<file path="config.mk">
export PLATFORM = ihp-sg13g2
export DESIGN_NAME = div
export DESIGN_NICKNAME = d
export VERILOG_FILES = /design/src/rtl/div.sv
export SDC_FILE = /design/constraint.sdc
export NUM_CORES = 1
export LEC_CHECK = 0
export BUFFER_PORTS_ARGS = -buffer_cell sg13g2_buf_2
export CAP_MARGIN = 30
export CORE_AREA = 18 18 161 164
export CTS_CLUSTER_DIAMETER = 50
export DETAILED_ROUTE_END_ITERATION = 12
export DIE_AREA = 0 0 179 182
export GPL_ROUTABILITY_DRIVEN = 0
export PLACE_DENSITY = 0.54
export SLEW_MARGIN = 15
export SYNTH_ARGS = -nofsm -noshare
export SYNTH_HDL_FRONTEND = slang
export SYNTH_SLANG_ARGS = --single-unit
</file>
<file path="constraint.sdc">
create_clock -name clk -period 2.2 [get_ports clk]
set_clock_uncertainty 0.05 [all_clocks]
set_input_delay 0 -clock clk [delete_from_list [all_inputs] [get_ports clk]]
set_output_delay 0 -clock clk [all_outputs]
set_load 0.02 [all_outputs]
</file>
<file path="src/rtl/div.sv">
// Sequential restoring divider: 16-bit dividend / 8-bit divisor, one quotient
// bit per clock, MSB first. Start/busy handshake matches the shift-add
// multiplier. Divide-by-zero completes in one clock with a flagged result.
module div (
    input  logic        clk,
    input  logic        rst,
    input  logic [15:0] a_i,
    input  logic [7:0]  b_i,
    input  logic        start,
    output logic        busy,
    output logic        done,
    output logic [15:0] quotient,
    output logic [7:0]  remainder,
    output logic        dbz
);

    typedef enum logic {
        IDLE,
        CALC
    } state_t;

    state_t      state;
    state_t      state_next;

    logic [15:0] a;
    logic [7:0]  b;
    logic [7:0]  r;
    logic [15:0] q;
    logic [3:0]  ctr;

    logic [8:0]  t;
    logic [8:0]  diff;
    logic        ge;
    logic [7:0]  r_next;
    logic [15:0] q_next;

    // One restoring step: shift in the next dividend bit, trial-subtract
    // the divisor at 9 bits so the compare never overflows.
    always_comb begin
        t      = {r, a[ctr]};
        diff   = t - {1'b0, b};
        ge     = (t >= {1'b0, b});
        r_next = ge ? diff[7:0] : t[7:0];
        q_next = q;
        q_next[ctr] = ge;
    end

    // State register.
    always_ff @(posedge clk or posedge rst) begin
        if (rst) begin
            state <= IDLE;
        end else begin
            state <= state_next;
        end
    end

    // Next-state logic; a zero divisor never leaves IDLE.
    always_comb begin
        state_next = state;
        case (state)
            IDLE: if (start && (b_i != '0)) state_next = CALC;
            CALC: if (ctr == '0)            state_next = IDLE;
            default:                        state_next = IDLE;
        endcase
    end

    assign busy = (state == CALC);

    // Datapath and result registers; results change only on completion.
    always_ff @(posedge clk or posedge rst) begin
        if (rst) begin
            a         <= '0;
            b         <= '0;
            r         <= '0;
            q         <= '0;
            ctr       <= '0;
            quotient  <= '0;
            remainder <= '0;
            dbz       <= 1'b0;
            done      <= 1'b0;
        end else begin
            done <= 1'b0;
            case (state)
                IDLE: begin
                    if (start) begin
                        if (b_i != '0) begin
                            a   <= a_i;
                            b   <= b_i;
                            r   <= '0;
                            q   <= '0;
                            ctr <= 4'd15;
                        end else begin
                            quotient  <= '1;
                            remainder <= a_i[7:0];
                            dbz       <= 1'b1;
                            done      <= 1'b1;
                        end
                    end
                end
                CALC: begin
                    r <= r_next;
                    q <= q_next;
                    if (ctr == '0) begin
                        quotient  <= q_next;
                        remainder <= r_next;
                        dbz       <= 1'b0;
                        done      <= 1'b1;
                    end else begin
                        ctr <= ctr - 4'd1;
                    end
                end
                default: ;
            endcase
        end
    end

endmodule

</file>
**Word-level counts from Yosys, hierarchy flattened**

Cells that the tools add are included.

- Flip-flop bits (word level): 79
- Bits in latches: 0
- RAM bits: 0
- ROM bits: 0
- Output and inout port bits: 27
- Logic and storage cells: 64
- Memories kept: 0

- Add/subtract/negate cells: 2
- Multiply operators: 0
- Div/mod/pow operators: 0
- $lt $le $gt $ge: 3
- Equality and inequality tests: 5
- Shift-type cells: 0
- Muxes and demuxes: 35
- Bitwise gates (word level): 1
- Reductions and logical operators: 8

Operators by type and width:

| cell | count |
|---|---|
| $mux 16 | 5 |
| $pmux 16 s2 | 2 |
| $mux 8 | 6 |
| $pmux 8 s2 | 2 |
| $bwmux 16 | 1 |
| $mux 4 | 3 |
| $mux 1 | 10 |
| $ge 9x8->1 | 1 |
| $reduce_and 3->1 | 3 |
| $ne 2x2->1 const B | 4 |
| $pmux 4 s2 | 1 |
| $reduce_bool 8->1 | 1 |
| $sub 8x8->8 | 1 |
| $pmux 1 s2 | 3 |
| $lt 4x5->1 const B | 1 |
| $bmux 1 s4 | 1 |
| $demux 1 s4 | 1 |
| $ge 4x1->1 const B | 1 |
| $logic_not 4->1 | 1 |
| $sub 4x1->4 const B | 1 |
| $logic_and 1x1->1 | 2 |
| $ne 2x1->1 const B | 1 |
| $reduce_and 2->1 | 1 |
| $not 1->1 | 1 |

**Depth between registers and ports, before layout**

Gate-level depths: netlist (run 1).

- Depth in word-level cells: 7
- Gate-level depth with buffers: 11
- Gate-level depth less buffers: 8

**Worst setup path before layout (run 1)**

No wires, ideal clock.

- Path kind: reg-to-reg
- Start: register ctr[1]
- End: register remainder[5]
- Setup time: 138 ps
- Data arrival time: 1,695 ps
- Slack: 317 ps
- Cell stages (with the launch flop): 11
- Buffers on the path: 2
- Cells stage by stage: dfrbpq_1 -> buf_16 -> buf_16 -> mux2_1 -> mux4_1 -> nor4_2 -> nor4_2 -> a221oi_1 -> mux2_1 -> or3_1 -> a221oi_1

- Cells in the longest elaborated chain, start to end: 6
- Elaborated cells between the ends (all ways): 10
- Classes of those cells: add/sub (1); order compare (1); eq/ne (1); mux (5); reduce/logical (2)

RTL lines:

| element | line | source |
|---|---|---|
| start, declared | 29 | `logic [3:0] ctr;` |
| start signal, assigned | 109 | `ctr <= ctr - 4'd1;` |
| $bmux 1 s4 | 40 | `t = {r, a[ctr]};` |
| $mux 1 (implied by the code) | 40 |  |
| $sub 8x8->8 or $ge 9x8->1 (tied branches) | 41, 42 |  |
| $mux 8 | 43 | `r_next = ge ? diff[7:0] : t[7:0];` |
| $mux 8 | 103 | `if (ctr == '0) begin` |
| $pmux 8 s2 | 83 | `case (state)` |
| end signal, assigned | 94 | `remainder <= a_i[7:0];` |
| end signal, assigned | 105 | `remainder <= r_next;` |
| end, declared | 13 | `output logic [7:0] remainder,` |

Several ways; a longest one is shown, not always the timed one. The select of a mux whose other input is x is not followed.
A chain may end at the register's enable or synchronous reset.

**Worst setup path in the final report (run 1)**

Same ends and word-level chain as after synthesis.

==> results.txt, run 1 <==
Outcome: complete, but fails checks
Failing checks: fanout limit
DRT Pass-1 Iters: 4
Syn-to-layout area delta: 21.35%
Max-cap violation count: 0
Total wire length: 16,310 µm
TNS Setup: 0 ns
Post-CTS setup repair buffer count: 0
Detailed-route wire length per cell: 28.51 µm
Top-Level Pins: 54
DRC Markers: 0
Worst hold slack: 0.2055 ns
Clk Latency, worst-skew pair: 0.30 ns
CTS root buf: buf_8
Final max-slew violation count: 0
Sw Share: 0.3165
Critical-path cell list: buf_2 -> mux2_1 -> mux4_1 -> nor4_2 -> nor4_2 -> a221oi_1 -> mux2_1 -> or3_1 -> a221oi_1
Worst endpoint required time: 2.30 ns
Hpwl dp: 12,390 µm
Count of cell types in the netlist: 34
Number of global-route vias before repair: 3,864
Comb pwr share: 0.377
CTS sink cnt: 78
Crit end category: flip-flop
Routed wire length on Metal3: 7028 µm
Core Rows: 38
Worst hold path class: input port to flip-flop
Die H: 182 µm
Initial Util: 0.3794
RSZ-0062 raised after global routing: false
Initial DRC Count: 237
CTS Buf Count: 17
P_leak: 0.7490 µW
Metal4 routed WL: 343 µm
Seq/Total Area, Yosys: 0.4919
Yosys top cell area share: 0.4919
Max IR drop VDD: 9481 µV
Largest net degree at the start of global routing: 17
Slew @ Worst Pin: 0.2515 ns
Commonest non-fill, non-tap cell in the layout: dfrbpq_1
# diodes: 0
Num tapcells: 0
Die area: 32,580 µm²
P per Cell Area: 814.8 nW/µm²
Period minus WS final: 2.019 ns
CTS tree: built
Initial antenna violation count: 0
Layout Nets: 599
Tot GR Track Use: 0.07056
Crit Path Class: flip-flop to flip-flop
Synth area leader: dfrbpq_1
FF+latch count, synth: 78
Slew headroom: 0.8997
Yosys warnings: 1
Ratio of cells with drive above 1 in the final layout: 0.1416
H-tree depth: 4
Hold Violations, Final: 0
Synth Net Count: 487
First-pass GRT wire length: 25,980 µm
Most frequent cells in the layout: dfrbpq_1 (78), buf_2 (57), o21ai_1 (49)
Final setup viols: 0
Core Area: 20,480 µm²
Mean Syn Cell Area: 16.89 µm²
Post-Syn Instances: 460
Vias: 3,655
Max incr delay on CP: 0.25 ns
Reg power frac: 0.419
ANT nets after route: 0
Final Cycle Share: 0.9178
Top post-synthesis cells by area: dfrbpq_1 (49%), mux2_1 (8.4%), o21ai_1 (5.7%)
Cell Area, Synth: 7769 µm²
Cell internal pwr: 5249 µW
F_max: 495.2 MHz
Vias per std cell: 6.390
Switching pwr: 2431 µW
Max-fanout violation count: 1
Clock power share: 0.205
CTS clock-pin slew for the worst setup and hold paths: 0.03 ns
Slowest cell on crit path: mux4_1
Crit path launch type: flip-flop
Port bufs: 53
Crit path DAT: 2.12 ns
Worst Path Max Fanout: 8
Metal2 WL: 8933 µm
Die W: 179 µm
Global route overflow: 0
Clk buf depth: 2
[registers in the layout, indices dropped and copies added, names as in the netlist]
signal and count:
dbz 1, q 15, r 8, ctr 4
done 1, busy 1, b 8, a 16
remainder 8, quotient 16
[logic make-up after synthesis]
family | after synthesis | share of synthesized area
simple gates | 152 | 0.1784
mux | 38 | 0.09389
flops | 78 | 0.4919
buf+inv | 70 | 0.07194
compound gates | 113 | 0.1470
xor+xnor | 9 | 0.01682
[per-layer routing]
layer | track usage | vias to the layer above | part of all wire
Metal1 | - | 1906 | -
Metal2 | 0.1758 | 1684 | 0.55
Metal3 | 0.1107 | 65 | 0.43
Metal4 | 0.001895 | 0 | 0.021
Metal5 | 0 | - | 0
[power by group through the flow]
stage               clock network (µW)  registers [µW]  logic (µW)
detailed placement                   0            3230        2850
floorplan                            0            3200        2200
CTS                               1590            3220        2900
global placement                     0            3230        2830
finish                            1570            3220        2890
global route                      1650            3280        3210
[metrics by stage]
stage | instances | total power, µW | instance area (µm²) | utilization | worst slack [ns]
floorplan | 460 | 5399 | 7769 | - | 0.3174
global placement | 527 | 6055 | 8241 | 0.4024 | 0.2259
detailed placement | 527 | 6082 | 8241 | 0.4024 | 0.1997
CTS | 572 | 7716 | 9426 | 0.4603 | 0.1695
global route | 572 | 8145 | 9428 | 0.4604 | 0.04075
finish | 572 | 7681 | 9428 | 0.4604 | 0.1808
[critical path: cells and delay by family, from the launching register on]
family | cells | cell delay, ns
AO/OA/AOI/OAI | 2 | 0.32
buffers and inverters | 1 | 0.14
flip-flops | 1 | 0.18
multiplexers | 3 | 0.64
AND/OR/NAND/NOR | 3 | 0.53
[cell usage after synthesis]
master,instances
buf_8,2
or2_1,6
nor4_1,5
nor2b_1,9
nand3b_1,2
and4_1,1
xor2_1,2
o21ai_1,49
a22oi_1,29
buf_2,4
xnor2_1,7
nor2_1,25
nor3_2,1
and3_1,2
nor4_2,3
a21o_1,6
dfrbpq_1,78
nor2_2,2
or3_1,4
buf_1,26
a21oi_2,1
a21oi_1,21
mux4_1,2
nand4_1,7
mux2_1,36
inv_1,36
a221oi_1,7
and2_1,6
nor3_1,9
nand3_1,23
nand2b_1,14
buf_16,2
or4_1,1
nand2_1,32
[layout make-up]
cell class | instances | area (µm²)
clock buffers | 17 | 749.3
clock inverters | 2 | 10.89
fillers | 1235 | 11050
inverters | 36 | 196.0
multi-input cells | 312 | 3389
flip-flops and latches | 78 | 3821
repair buffers | 127 | 1261
[repair_timing]
item | in CTS | in global routing
resized for setup | 0 | 1
endpoints found under the setup margin | 0 | 1
hold buffers | 26 | 0
endpoints found under the hold margin | 36 | 0
[path summary, 6_finish.rpt]
path                             start      endpoint  slack, ns  depth (start not counted)
max in group asynchronous          rst   quotient[8]       1.11                          6
setup reg to reg                ctr[1]  remainder[5]       0.18                          9
hold reg to reg            quotient[0]   quotient[0]       0.23                          2
hold / removal                  a_i[9]          a[9]       0.21                          3
min in group asynchronous          rst          a[5]       0.34                          3
setup / recovery                ctr[1]  remainder[5]       0.18                          9
Power figures use the tool's default switching activity.
==> inputs of run 2 (changes only) <==
--- a/config.mk
+++ b/config.mk
@@ -7,12 +7,12 @@
 export LEC_CHECK = 0
 export BUFFER_PORTS_ARGS = -buffer_cell sg13g2_buf_2
 export CAP_MARGIN = 30
-export CORE_AREA = 18 18 161 164
+export CORE_AREA = 18 18 168 156
 export CTS_CLUSTER_DIAMETER = 50
 export DETAILED_ROUTE_END_ITERATION = 12
-export DIE_AREA = 0 0 179 182
+export DIE_AREA = 0 0 186 174
 export GPL_ROUTABILITY_DRIVEN = 0
-export PLACE_DENSITY = 0.54
+export PLACE_DENSITY = 0.55
 export SLEW_MARGIN = 15
 export SYNTH_ARGS = -nofsm -noshare
 export SYNTH_HDL_FRONTEND = slang
==> run 2 against run 1 <==
Compared with the run above: the flow still finishes with violations (fanout limit); via count is 1.4% lower; non-clock buffer count stayed put; largest cell class unchanged; critical path type unchanged; sequential share of layout area is 0.055 points lower; critical endpoint unchanged; cell area is 0.13% higher; highest routed layer unchanged; largest power group unchanged; hold slack better by 0.0063 ns.
==> results.txt, run 2 (synthesized netlist as in run 1, its figures left out) <==
Crit Path Class: flip-flop to flip-flop
Critical-path cell list: buf_2 -> mux2_1 -> mux4_1 -> nor4_2 -> nor4_2 -> a221oi_1 -> mux2_1 -> or3_1 -> a221oi_1
Crit end category: flip-flop
Clk buf depth: 2
Hold Violations, Final: 0
Outcome: complete, but fails checks
Vias per std cell: 6.302
Worst slack at placement: 0.2097 ns
Slew @ Worst Pin: 0.4682 ns
Tot GR Track Use: 0.06725
Max incr delay on CP: 0.26 ns
Max-fanout violation count: 1
Comb pwr share: 0.381
Largest net degree at the start of global routing: 17
Num tapcells: 0
Worst hold path class: input port to flip-flop
Post-Layout Cell Count: 572
Period minus WS final: 2.016 ns
Max-cap violation count: 0
Final WS setup: 0.1835 ns
CTS clock-pin slew for the worst setup and hold paths: 0.03 ns
Die H: 174 µm
Worst endpoint required time: 2.30 ns
Post-CTS setup repair buffer count: 0
Hpwl dp: 12,250 µm
Ratio of cells with drive above 1 in the final layout: 0.1399
Clock power share: 0.202
Sw Share: 0.3136
DRC Markers: 0
Crit path launch type: flip-flop
Metal4 routed WL: 201 µm
Total wire length: 15,980 µm
Biggest regs: a (16), quotient (16), q (15)
Final max-slew violation count: 0
Number of global-route vias before repair: 3,756
RSZ-0062 raised after global routing: false
H-tree depth: 4
CTS sink cnt: 78
Dpl cells: 527
Global route overflow: 0
Commonest non-fill, non-tap cell in the layout: dfrbpq_1
# hold bufs at CTS: 26
Layout Nets: 599
P_leak: 0.7483 µW
Initial DRC Count: 146
Routed wire length on Metal3: 7790 µm
Port bufs: 53
Final Cycle Share: 0.9166
Final setup viols: 0
DRT Pass-1 Iters: 4
Slew headroom: 0.8133
Metal2 WL: 7987 µm
CTS Buf Count: 17
Clk Latency, worst-skew pair: 0.29 ns
F_max: 495.9 MHz
Top-Level Pins: 54
Failing checks: fanout limit
Detailed-route wire length per cell: 27.94 µm
Core Rows: 36
Initial antenna violation count: 0
TNS Setup: 0 ns
Max IR drop VDD: 13,530 µV
Crit path DAT: 2.12 ns
Cell internal pwr: 5280 µW
CTS tree: built
Slowest cell on crit path: a221oi_1
Reg power frac: 0.417
CTS root buf: buf_8
Initial Util: 0.3812
Vias: 3,605
Die area: 32,360 µm²
Cts repair resizes: 0
Syn-to-layout area delta: 21.51%
Tot Pwr: 7693 µW
ANT nets after route: 0
Worst Path Max Fanout: 8
# diodes: 0
Core Area: 20,380 µm²
Most frequent cells in the layout: dfrbpq_1 (78), buf_2 (55), o21ai_1 (49)
P per Cell Area: 814.9 nW/µm²
Number of fill cells in the layout: 1,189
Switching pwr: 2413 µW
Die W: 186 µm
Worst hold slack: 0.2118 ns
First-pass GRT wire length: 24,900 µm
## run 2: cell types whose count changed in the layout (fill, tap and decap cells not counted)
cell   before  now
buf_2      57   55
buf_8       1    2
buf_1      44   45
## run 2: final timing paths
| kind | start | endpoint | slack (ns) | cells after the start |
|---|---|---|---|---|
| worst min register to register | quotient[15] | quotient[15] | 0.23 | 2 |
| min in group asynchronous | rst | dbz | 0.34 | 3 |
| max in group asynchronous | rst | quotient[15] | 1.11 | 6 |
| worst min-delay path | a_i[14] | a[14] | 0.21 | 3 |
| worst max register to register | ctr[1] | remainder[5] | 0.18 | 9 |
| worst max-delay path | ctr[1] | remainder[5] | 0.18 | 9 |
## run 2: layout make-up
class	count	area (µm²)	share of cell area
Timing Repair Buffer	127	1274	0.1349
Multi-Input combinational cell	312	3389	0.3590
Clock inverter	2	10.89	0.001153
Clock buffer	17	749.3	0.07938
Sequential cell	78	3821	0.4048
Inverter	36	196.0	0.02076
## run 2: stage by stage
stage,area (µm²),util
global route,9440,0.4632
floorplan,7769,-
global placement,8256,0.4051
CTS,9440,0.4632
finish,9440,0.4632
detailed placement,8256,0.4051
## run 2: critical path: cells and delay by family (launching register included)
family / cells / cell delay [ns]
and+or+nand+nor: 3 / 0.52
DFF: 1 / 0.18
muxes: 3 / 0.65
buffers and inverters: 1 / 0.15
AOI/OAI and AO/OA: 2 / 0.34
## run 2: power groups by stage
| stage | registers [µW] | clock network [µW] | logic, µW |
|---|---|---|---|
| 4_1_cts | 3220 | 1580 | 2930 |
| 6_report | 3210 | 1550 | 2930 |
| 3_5_place_dp | 3230 | 0 | 2890 |
| 3_3_place_gp | 3230 | 0 | 2850 |
| 2_1_floorplan | 3200 | 0 | 2200 |
| 5_1_grt | 3280 | 1640 | 3250 |
## run 2: per-layer routing
metal | GRT usage | share of wire | vias up
Metal4 | 0 | 0.013 | 0
Metal1 | - | - | 1907
Metal3 | 0.1167 | 0.49 | 31
Metal5 | 0 | 0 | -
Metal2 | 0.1555 | 0.50 | 1667
==> inputs of run 3 (changes only) <==
--- a/config.mk
+++ b/config.mk
@@ -12,6 +12,7 @@
 export DETAILED_ROUTE_END_ITERATION = 12
 export DIE_AREA = 0 0 186 174
 export GPL_ROUTABILITY_DRIVEN = 0
+export MAX_ROUTING_LAYER = Metal4
 export PLACE_DENSITY = 0.55
 export SLEW_MARGIN = 15
 export SYNTH_ARGS = -nofsm -noshare
==> run 3 against run 2 <==
Compared with the run above: the flow still finishes with violations (fanout limit); sequential cell count is the same; clock-buffer cell count stayed put; power about the same; maximum frequency increased by 0.96%; highest routed layer unchanged.
==> results.txt, run 3 (synthesized netlist as in run 1, its figures left out) <==
Clock power share: 0.202
CTS Buf Count: 17
Port bufs: 53
DRC Markers: 0
Core Rows: 36
Outcome: complete, but fails checks
Post-CTS setup repair buffer count: 0
Largest net degree at the start of global routing: 17
Final Cycle Share: 0.9079
Most frequent cells in the layout: dfrbpq_1 (78), buf_2 (55), o21ai_1 (49)
Number of fill cells in the layout: 1,189
F_max: 500.7 MHz
Global route overflow: 0
RSZ-0062 raised after global routing: false
Vias per std cell: 6.325
Top-Level Pins: 54
Die area: 32,360 µm²
Clk Latency, worst-skew pair: 0.29 ns
Final max-slew violation count: 0
Max IR drop VDD: 13,540 µV
First-pass GRT wire length: 24,920 µm
Die H: 174 µm
Period minus WS final: 1.997 ns
Die W: 186 µm
Worst endpoint required time: 2.30 ns
Final setup viols: 0
Layout Nets: 599
Comb pwr share: 0.381
# diodes: 0
Hpwl dp: 12,250 µm
Syn-to-layout area delta: 21.51%
Hold Violations, Final: 0
Critical-path cell list: buf_2 -> mux2_1 -> mux4_1 -> nor4_2 -> nor4_2 -> a221oi_1 -> mux2_1 -> or3_1 -> a221oi_1
Max incr delay on CP: 0.26 ns
Reg power frac: 0.418
Tot GR Track Use: 0.09282
# hold bufs at CTS: 26
Crit path DAT: 2.10 ns
CP bufs+invs: 1
H-tree depth: 4
Initial DRC Count: 166
Number of global-route vias before repair: 3,778
Max-fanout violation count: 1
Vias: 3,618
Detailed-route wire length per cell: 27.92 µm
Crit path launch type: flip-flop
CTS clock-pin slew for the worst setup and hold paths: 0.03 ns
Ratio of cells with drive above 1 in the final layout: 0.1399
Worst Path Max Fanout: 8
Crit Path Class: flip-flop to flip-flop
Switching pwr: 2412 µW
Worst path top cell family by delay: multiplexers
CTS sink cnt: 78
Initial antenna violation count: 0
Clk buf depth: 2
P_leak: 0.7483 µW
TNS Setup: 0 ns
Slew headroom: 0.8077
Max-cap violation count: 0
Core Area: 20,380 µm²
ANT nets after route: 0
Worst hold path class: input port to flip-flop
DRT Pass-1 Iters: 4
Crit end category: flip-flop
Sw Share: 0.3136
Commonest non-fill, non-tap cell in the layout: dfrbpq_1
CTS root buf: buf_8
Cell internal pwr: 5279 µW
Cts repair resizes: 0
Total wire length: 15,970 µm
Num tapcells: 0
Layout Utilization: 0.4632
Slowest cell on crit path: mux4_1
P per Cell Area: 814.8 nW/µm²
Failing checks: fanout limit
CTS tree: built
Biggest regs: a (16), quotient (16), q (15)
Slew @ Worst Pin: 0.4821 ns
Initial Util: 0.3812
[run 3: cell counts in the layout (fill, tap and decap cells not counted)]
No cell type changed its count.
[run 3: final timing paths]
kind	startpoint	endpoint	cells past startpoint	slack (ns)
worst max-delay path	ctr[1]	remainder[5]	9	0.20
worst min-delay path	a_i[14]	a[14]	3	0.21
worst max register to register	ctr[1]	remainder[5]	9	0.20
worst min register to register	quotient[15]	quotient[15]	2	0.23
max in group asynchronous	rst	quotient[8]	6	1.10
min in group asynchronous	rst	dbz	3	0.34
[run 3: layer usage]
metal / vias up / GRT usage / wire length (µm)
Metal4: 0 / 0 / 169
Metal2: 1674 / 0.1561 / 7978
Metal5: - / - / 0
Metal3: 36 / 0.1165 / 7825
Metal1: 1908 / - / -
[run 3: area by class of cell]
type                            count  area [µm²]  share of cell area
Inverter                           36       196.0             0.02076
Clock buffer                       17       749.3             0.07938
Multi-Input combinational cell    312        3389              0.3590
Timing Repair Buffer              127        1274              0.1349
Clock inverter                      2       10.89            0.001153
Sequential cell                    78        3821              0.4048
[run 3: through the flow]
stage | power (µW) | instances | cell area, µm² | setup WS (ns) | hold WS [ns]
after floorplan | 5399 | 460 | 7769 | 0.3174 | 0.04557
final | 7692 | 572 | 9440 | 0.2027 | 0.2128
after global placement | 6083 | 527 | 8256 | 0.2454 | 0.1257
after CTS | 7724 | 572 | 9440 | 0.2004 | 0.1940
after global routing | 8162 | 572 | 9440 | 0.07437 | 0.2017
after detailed placement | 6116 | 527 | 8256 | 0.2097 | 0.1275
[run 3: power groups by stage]
stage          combinational [µW]  sequential (µW)  clock (µW)
3_3_place_gp                 2850             3230           0
5_1_grt                      3250             3280        1640
4_1_cts                      2930             3220        1580
3_5_place_dp                 2890             3230           0
6_report                     2930             3210        1550
2_1_floorplan                2200             3200           0
[run 3: worst register-to-register path, stage by stage (launching register included)]
cell and delay [ns]:
dfrbpq_1 0.18, buf_2 0.15, mux2_1 0.19, mux4_1 0.26, nor4_2 0.25, nor4_2 0.12, a221oi_1 0.24, mux2_1 0.21
or3_1 0.15, a221oi_1 0.08
